File: config.mk
export PLATFORM = asap7
export DESIGN_NAME = aha_periph_reset_sequencer
export DESIGN_NICKNAME = d
export VERILOG_FILES = /design/src/rtl/aha_periph_reset_sequencer.sv
export SDC_FILE = /design/constraint.sdc
export NUM_CORES = 1
export LEC_CHECK = 0
export ABC_AREA = 0
export BUFFER_PORTS_ARGS = -buffer_cell BUFx2_ASAP7_75t_R
export CELL_PAD_IN_SITES_DETAIL_PLACEMENT = 1
export CELL_PAD_IN_SITES_GLOBAL_PLACEMENT = 2
export CORE_MARGIN = 1
export CORE_UTILIZATION = 39
export CORNER = BC
export CTS_CLUSTER_DIAMETER = 15
export DETAILED_ROUTE_END_ITERATION = 16
export PLACE_DENSITY = 0.9
export SYNTH_ARGS = -nofsm -noshare
export SYNTH_HDL_FRONTEND = slang
export SYNTH_SLANG_ARGS = --single-unit
File: constraint.sdc
# times in ps, capacitances in fF
create_clock -name HCLK -period 420 [get_ports HCLK]
set_clock_uncertainty 10 [all_clocks]
set_input_delay 42 -clock HCLK [delete_from_list [all_inputs] [get_ports HCLK]]
set_output_delay 42 -clock HCLK [all_outputs]
set_load 0.5 [all_outputs]
File: src/rtl/aha_periph_reset_sequencer.sv
// Round-robin peripheral reset sequencer: one shared FSM walks each requested peripheral through
// reset, clock-gate, release and ungate, then acks. Define AHA_RST_SEQ_IRQ_EN for done_irq_o/last_idx_o.
//
// state     | meaning
// ----------+-----------------------------------------------------------
// S_IDLE    | arbitrate pending requests round-robin from ptr
// S_ASSERT  | reset low, clock forced on for RESET_CYCLES
// S_GATE    | reset low, clock forced off for GATE_CYCLES
// S_RELEASE | reset released, clock still forced off for RELEASE_CYCLES
// S_UNGATE  | force removed, clock follows software enable (1 cycle)
// S_DONE    | ack follows the still-live request (1 cycle)
module aha_periph_reset_sequencer #(
    parameter int NUM_PERIPH     = 11,
    parameter int RESET_CYCLES   = 16,
    parameter int GATE_CYCLES    = 4,
    parameter int RELEASE_CYCLES = 4
) (
    input  logic                  HCLK,
    input  logic                  HRESETn,
    input  logic [NUM_PERIPH-1:0] req_i,
    input  logic [NUM_PERIPH-1:0] clk_gate_en_i,
    output logic [NUM_PERIPH-1:0] ack_o,
    output logic [NUM_PERIPH-1:0] periph_rst_n_o,
    output logic [NUM_PERIPH-1:0] clk_en_o,
    output logic                  busy_o,
    output logic [3:0]            cur_idx_o
`ifdef AHA_RST_SEQ_IRQ_EN
    ,
    output logic                  done_irq_o,
    output logic [3:0]            last_idx_o
`endif
);

    localparam int MAX_RG  = (RESET_CYCLES > GATE_CYCLES) ? RESET_CYCLES : GATE_CYCLES;
    localparam int MAX_CYC = (MAX_RG > RELEASE_CYCLES) ? MAX_RG : RELEASE_CYCLES;
    localparam int CNT_W   = $clog2(MAX_CYC) + 1;
    localparam int IDX_W   = $clog2(NUM_PERIPH);

    typedef enum logic [2:0] {
        S_IDLE, S_ASSERT, S_GATE, S_RELEASE, S_UNGATE, S_DONE
    } state_t;

    state_t                  state, state_nxt;
    logic [CNT_W-1:0]        cnt, cnt_load;
    logic [3:0]              ptr, idx, idx_nxt, grant_idx;
    logic                    grant_vld;
    logic [NUM_PERIPH-1:0]   pending, ack_nxt, rst_n_nxt;
    logic                    force_en, force_val, force_en_nxt, force_val_nxt;

    // Lowest rotation offset wins, so iterate from the far end and let the last hit stand.
    always_comb begin
        int j;
        j         = 0;
        pending   = req_i & ~ack_o;
        if (busy_o) pending[cur_idx_o] = 1'b0;
        grant_vld = 1'b0;
        grant_idx = '0;
        for (int k = NUM_PERIPH - 1; k >= 0; k--) begin
            j = int'(ptr) + k;
            if (j >= NUM_PERIPH) j = j - NUM_PERIPH;
            if (pending[IDX_W'(j)]) begin
                grant_vld = 1'b1;
                grant_idx = 4'(j);
            end
        end
    end

    always_ff @(posedge HCLK or negedge HRESETn) begin
        if (!HRESETn) begin
            state <= S_IDLE;
            cnt   <= '0;
        end else begin
            state <= state_nxt;
            if (state_nxt != state)
                cnt <= cnt_load;
            else if (cnt != '0)
                cnt <= cnt - CNT_W'(1);
        end
    end

    always_comb begin
        state_nxt = state;
        case (state)
            S_IDLE:    if (grant_vld)  state_nxt = S_ASSERT;
            S_ASSERT:  if (cnt == '0)  state_nxt = S_GATE;
            S_GATE:    if (cnt == '0)  state_nxt = S_RELEASE;
            S_RELEASE: if (cnt == '0)  state_nxt = S_UNGATE;
            S_UNGATE:                  state_nxt = S_DONE;
            S_DONE:                    state_nxt = S_IDLE;
            default:                   state_nxt = S_IDLE;
        endcase
        case (state_nxt)
            S_ASSERT:  cnt_load = CNT_W'(RESET_CYCLES - 1);
            S_GATE:    cnt_load = CNT_W'(GATE_CYCLES - 1);
            S_RELEASE: cnt_load = CNT_W'(RELEASE_CYCLES - 1);
            default:   cnt_load = '0;
        endcase
    end

    // Outputs are decoded from the next state so they change on the same edge as the state.
    always_comb begin
        rst_n_nxt     = '1;
        force_en_nxt  = 1'b0;
        force_val_nxt = 1'b0;
        idx_nxt       = idx;
        ack_nxt       = ack_o & req_i;
        if (state == S_IDLE && grant_vld) idx_nxt = grant_idx;
        case (state_nxt)
            S_ASSERT: begin
                rst_n_nxt[idx_nxt] = 1'b0;
                force_en_nxt       = 1'b1;
                force_val_nxt      = 1'b1;
            end
            S_GATE: begin
                rst_n_nxt[idx_nxt] = 1'b0;
                force_en_nxt       = 1'b1;
            end
            S_RELEASE: force_en_nxt = 1'b1;
            default: ;
        endcase
        if (state == S_DONE) ack_nxt[idx] = req_i[idx];
    end

    always_ff @(posedge HCLK or negedge HRESETn) begin
        if (!HRESETn) begin
            ack_o          <= '0;
            periph_rst_n_o <= '1;
            force_en       <= 1'b0;
            force_val      <= 1'b0;
            idx            <= '0;
            ptr            <= '0;
        end else begin
            ack_o          <= ack_nxt;
            periph_rst_n_o <= rst_n_nxt;
            force_en       <= force_en_nxt;
            force_val      <= force_val_nxt;
            idx            <= idx_nxt;
            if (state == S_IDLE && grant_vld)
                ptr <= (grant_idx == 4'(NUM_PERIPH - 1)) ? 4'd0 : grant_idx + 4'd1;
        end
    end

    always_comb begin
        clk_en_o = clk_gate_en_i;
        if (force_en) clk_en_o[idx] = force_val;
    end

    assign busy_o    = (state != S_IDLE);
    assign cur_idx_o = idx;

`ifdef AHA_RST_SEQ_IRQ_EN
    always_ff @(posedge HCLK or negedge HRESETn) begin
        if (!HRESETn) begin
            done_irq_o <= 1'b0;
            last_idx_o <= '0;
        end else begin
            done_irq_o <= (state_nxt == S_DONE);
            if (state == S_DONE) last_idx_o <= idx;
        end
    end
`endif

endmodule

Yosys cells after proc, flatten, opt, wreduce, memory -nomap -nowiden. Index checks and enable logic that the tools add are counted.

Register bits: 40. Bits of input ports: 24. Output and inout bits: 38. Logic and storage cells: 174.

$add $sub $neg: 23. Magnitude comparators: 26. Equality and inequality tests: 10. Mux-type cells: 90. Bitwise operators: 6. Reductions and logical operators: 11.

Operators with widths (count): 2-to-1 mux 4 bit (24); less-than comparator 4 x 6 -> 1 bit, second input constant (11); >= comparator 5 x 4 -> 1 bit, second input constant (10); binary-select mux 1 bit (select 4 bit) (12); 2-to-1 mux 11 bit (4); subtractor 4 bit, second input constant (11); 2-to-1 mux 1 bit (38); AND 11 bit (3); NOT 11 bit (3); bitwise mux 11 bit (2); adder 4 x 3 -> 5 bit, second input constant (4); adder 4 x 4 -> 5 bit, second input constant (3); case mux 3 bit (5 select lines) (1); equality test 3 x 2 -> 1 bit, second input constant (4); 2-to-1 mux 3 bit (4); adder 4 x 2 -> 5 bit, second input constant (2); less-than comparator 4 x 5 -> 1 bit, second input constant (2); 2-to-1 mux 5 bit (2); demux 1 bit (select 4 bit) (2); >= comparator 4 x 1 -> 1 bit, second input constant (2); case mux 4 bit (2 select lines) (1); equality test 3 x 1 -> 1 bit, second input constant (2); equality test 3 bit, second input constant (2); adder 4 x 1 -> 5 bit, second input constant (1); 13 further kinds (16).

Depth between registers and ports, before layout.
Depth after elaboration: 29. Gate-level depth with buffers: 17. Depth with buffers taken out: 14.

Worst setup path after synthesis. OpenSTA, ideal clock, no wires.

Path kind: reg-to-reg. Start: register ptr[3]. End: register periph_rst_n_o[4]. Setup time: 14.7 ps. Arrival time: 371.1 ps. Required time: 395.3 ps. Setup slack: 24.2 ps. Cell stages (with the launch flop): 16. Buffers on the path: 2. Clock period less this slack: 395.8 ps. Path through: DFFASRHQNx1 BUFx2 BUFx2 NOR2x1 OAI21x1 NAND2x1 AND3x1 OA21x2 AOI21x1 AND3x1 OA211x2 OA21x2 OR3x2 AO21x2 INVx3 OR3x1.

Longest elaborated chain between the ends: 25. Elaborated cells on any way between the ends: 112. Classes of those cells: 21 x add/sub; 13 x order compare; 2 x eq/ne; 72 x mux; 1 x bitwise; 3 x reduce/logical.

RTL lines: start: declaration (RTL line 45) `logic [3:0] ptr, idx, idx_nxt, grant_idx;`; start signal: assignment (RTL line 139) `ptr <= (grant_idx == 4'(NUM_PERIPH - 1)) ? 4'd0 : grant_idx + 4'd1;`; adder 4 x 4 -> 5 bit (RTL line 59) `j = int'(ptr) + k;`; subtractor 4 bit / >= comparator 5 x 4 -> 1 bit (equally long branches) (RTL line 60) `if (j >= NUM_PERIPH) j = j - NUM_PERIPH;`; 2-to-1 mux 4 bit (RTL line 60); binary-select mux 1 bit (select 4 bit) (RTL line 61) `if (pending[IDX_W'(j)]) begin`; 2-to-1 mux 1 bit (implied by the code) (2 in series) (RTL line 61); 2-to-1 mux 1 bit (11 in series) (RTL line 61); logical AND 1 bit (RTL line 107) `if (state == S_IDLE && grant_vld) idx_nxt = grant_idx;`; 2-to-1 mux 4 bit (*) (RTL line 107); named net idx_nxt[1] (RTL line 45); less-than comparator 4 x 5 -> 1 bit (implied by the code) / >= comparator 4 x 1 -> 1 bit (equally long branches) (RTL line 110, 115); logical AND 1 bit (implied by the code) (RTL line 110, 115); 2-to-1 mux 1 bit (implied by the code) (RTL line 110, 115); demux 1 bit (select 4 bit) (*) (RTL line 110, 115); NOT 11 bit (no source line) (*); 2-to-1 mux 11 bit (*); named net rst_n_nxt[4] (RTL line 47) `logic [NUM_PERIPH-1:0] pending, ack_nxt, rst_n_nxt;`; end signal: assignment (RTL line 134) `periph_rst_n_o <= rst_n_nxt;`; end: declaration (RTL line 23) `output logic [NUM_PERIPH-1:0] periph_rst_n_o,`.

Mark *: on every way through the listed nets, which the timed path passes. The rest lies on a longest branch. The select of a mux whose other input is x is not followed. A chain may end at the register's enable or synchronous reset.

Worst setup path in the final report.
Start: register ptr[2]. End: register periph_rst_n_o[1].

Longest elaborated chain between the ends: 25. Elaborated cells on any way between the ends: 112. Classes of those cells: 21 x add/sub; 13 x order compare; 2 x eq/ne; 72 x mux; 1 x bitwise; 3 x reduce/logical.

RTL lines (RTL line): adder 4 x 4 -> 5 bit (59); subtractor 4 bit / >= comparator 5 x 4 -> 1 bit (equally long branches) (60); 2-to-1 mux 4 bit (60); binary-select mux 1 bit (select 4 bit) (61); 2-to-1 mux 1 bit (implied by the code) (2 in series) (61); 2-to-1 mux 1 bit (11 in series) (61); logical AND 1 bit (107); 2-to-1 mux 4 bit (107); less-than comparator 4 x 5 -> 1 bit (implied by the code) / >= comparator 4 x 1 -> 1 bit (equally long branches) (110, 115); logical AND 1 bit (implied by the code) (110, 115); 2-to-1 mux 1 bit (implied by the code) (110, 115); demux 1 bit (select 4 bit) (110, 115); NOT 11 bit (no source line); 2-to-1 mux 11 bit (*); named net rst_n_nxt[1] (47).

Marked as above.

==> flow_metrics.tcl <==
set metrics [dict create \
    synth-seq-cells 40 \
    worstMarginPinSlew_ps 151 \
    overflow 0 \
    top_layer "M5" \
    grt_usage_pct 11.3 \
    slowest_delay_ps 45 \
    path_class "flop to flop" \
    io_buffers 61 \
    m3RoutedLength_um 1470 \
    drc 0 \
    clockBufferDepth 2 \
    synthFlopType "DFFASRHQNx1" \
    h-tree-depth 2 \
    multiInputGateArea_um2 68.2 \
    timing.final.crit_share_pct 99.3 \
    wl_m2_um 1040 \
    clk_pin_slew_ps 24 \
    fin_setup_tns_ps 0 \
    synth_area_leaders "DFFASRHQNx1 17%, AO21x1 6.5%, AND3x1 6.1%, AND2x2 6.0%, NAND2x1 5.7%" \
    cp.arrival_ps 438 \
    clockRootBuffer "BUFx4" \
    nNetsFinal 924 \
    grt_max_degree 41 \
    netlist_area_um2 89.2 \
    hpwl_um 2270 \
    fin_cells 1011 \
    via_per_inst 8.24 \
    dieWidth_um 17.1 \
    drt_iter0_markers 272 \
    cts.sinks 40 \
    yosysSeqAreaShare_pct 17.0 \
    insertion_delay_ps 45 \
    crit_fanout 19 \
    layout-drive-gt1-share_pct 39.5 \
    syn_avg_cell_area_um2 0.115 \
    ios 62 \
    synthCells 774 \
    synth_warnings 1 \
    cts_buffers 5 \
    dpl.cell_count 987 \
    ff_latch_area_um2 15.2 \
    m4RoutedLength_um 302 \
    ys_types 44 \
    routed_wl_um 2890 \
    dr_total_vias 8331 \
    ant_nets 0 \
    wl_per_cell_um 2.86 \
    design.core.area_um2 224 \
    cp_slowest_cell "DFFASRHQNx1" \
    die_area_um2 293 \
    cp_cell_sequence "BUFx6f -> INVx1 -> NAND2x1 -> OA211x2 -> OA21x2 -> OA211x2 -> OA21x2 -> AND5x1 -> AND3x1 -> NOR2x1 -> BUFx6f -> OAI21x1 -> OR3x1 -> OR3x1" \
    dr.pass1.iters 4 \
    grt_first_pass_wirelength_um 4240 \
    hold_slack_ps 8.76 \
    hold_buffers 0 \
    cap_viol_max_count 0 \
    final_max_slew_viol_count 0 \
    finalHoldViolations 0 \
    die_y_um 17.1 \
    status "finished clean" \
    gp_congestion 0.637 \
    cp-start-kind "flop" \
    initial_core_util_pct 39.9 \
    insertedDiodeCount 0 \
    synth_top_area_cell "DFFASRHQNx1" \
    fill_cells 1593 \
    grt_pass1_vias 7445 \
    end_kind "flop" \
    fmax_ghz 2.40 \
    final_core_util_pct 45.8 \
    rows 55 \
    async_flop_share_pct 100 \
    finalSetupViolCount 0 \
    critPathRequiredTime_ps 440 \
    synth_top_area_share_pct 17.0 \
    hold_class "input port to asynchronous set/reset pin" \
    finalCriticalPeriod_ps 417 \
    relSlewSlack_pct 52.8 \
    tritoncts "done" \
    area_growth_pct 14.7 \
]
-- metal layers --
layer / GRT usage, % / up-vias
M7: 0 / -
M6: 0 / 0
M5: 2.24 / 0
M4: 2.99 / 63
M3: 24.0 / 577
M2: 25.2 / 4630
M1: - / 3061
-- critical path: cells and delay by family, from the launching register on --
kind	cells	cell delay, ps
buf+inv	3	75
simple gates	6	145
flops	1	45
compound gates	5	110
-- kinds of logic after synthesis --
group,share of synthesized area (%)
other,0.0490
AO/OA/AOI/OAI,36.0
buffers and inverters,6.68
flip-flops,17.0
AND/OR/NAND/NOR,35.9
XOR/XNOR,4.31
-- synth_stat cells, drive strengths merged (2+ instances only) --
master	instances
AO21	67
AND2	64
AND3	63
NAND2	58
OR3	54
INV	52
BUF	46
OA211	42
DFFASRHQN	40
NOR2	38
OA21	35
OAI21	34
XNOR2	22
OR2	17
OR4	17
AND4	16
AOI21	16
AO32	12
AO221	11
AOI211	10
OA31	9
NAND3	8
AO31	7
AOI22	6
OR5	6
AND5	4
AO211	4
AO22	3
AOI221	2
NOR3	2
OA22	2
OAI22	2
XOR2	2
-- per-stage QoR --
stage	area, um2	setup slack [ps]
finish	102	2.88
global route	102	-1.50
CTS	101	1.17
detailed placement	99.7	6.54
global placement	99.7	7.86
floorplan	90.9	24.2
-- flip-flops by register name (all words and copies together) (netlist names) --
name,count
cur_idx_o,4
force_en,1
ack_o,11
force_val,1
state,3
periph_rst_n_o,11
cnt,5
ptr,4
-- cells in the final DEF (no fill, tap or decap), drive strengths merged, types with 11 or more instances in the layout --
cell / count
OR4: 17
OA21: 35
OA211: 42
AND2: 64
TIEHI: 40
NAND2: 58
XNOR2: 22
NOR2: 38
BUF: 131
INV: 55
AO21: 67
OAI21: 34
OR2: 17
AND4: 16
OR3: 54
AO221: 11
AOI21: 16
DFFASRHQN: 40
AO32: 12
AND3: 63
-- final cells by class --
type / instances / share of cell area (%)
inverters: 52 / 2.35
multi-input cells: 635 / 66.6
well taps: 110 / 3.13
repair buffers: 126 / 10.6
tie cells: 40 / 1.71
flip-flops and latches: 40 / 14.8
clock inverters: 3 / 0.271
clock buffers: 5 / 0.499
-- path summary, 6_finish.rpt --
check | startpoint | endpoint | slack (ps) | cells past startpoint
max | ptr[2] | periph_rst_n_o[1] | 3 | 14
min | HRESETn | cnt[4] | 9 | 1
max reg2reg | ptr[2] | periph_rst_n_o[1] | 3 | 14
min reg2reg | cnt[4] | cnt[4] | 43 | 2
max in group asynchronous | HRESETn | periph_rst_n_o[1] | 326 | 1
min in group HCLK | req_i[0] | ack_o[0] | 11 | 3
-- what timing repair did --
| item | CTS | global route |
|---|---|---|
| endpoints found under the hold margin | 0 | 0 |
| setup endpoints to repair | 0 | 14 |
| gates resized for setup | 0 | 11 |
| setup buffers | 0 | 16 |
Power is not shown: default switching activity piles up to over one toggle a cycle in this logic, so the estimate is an artifact.
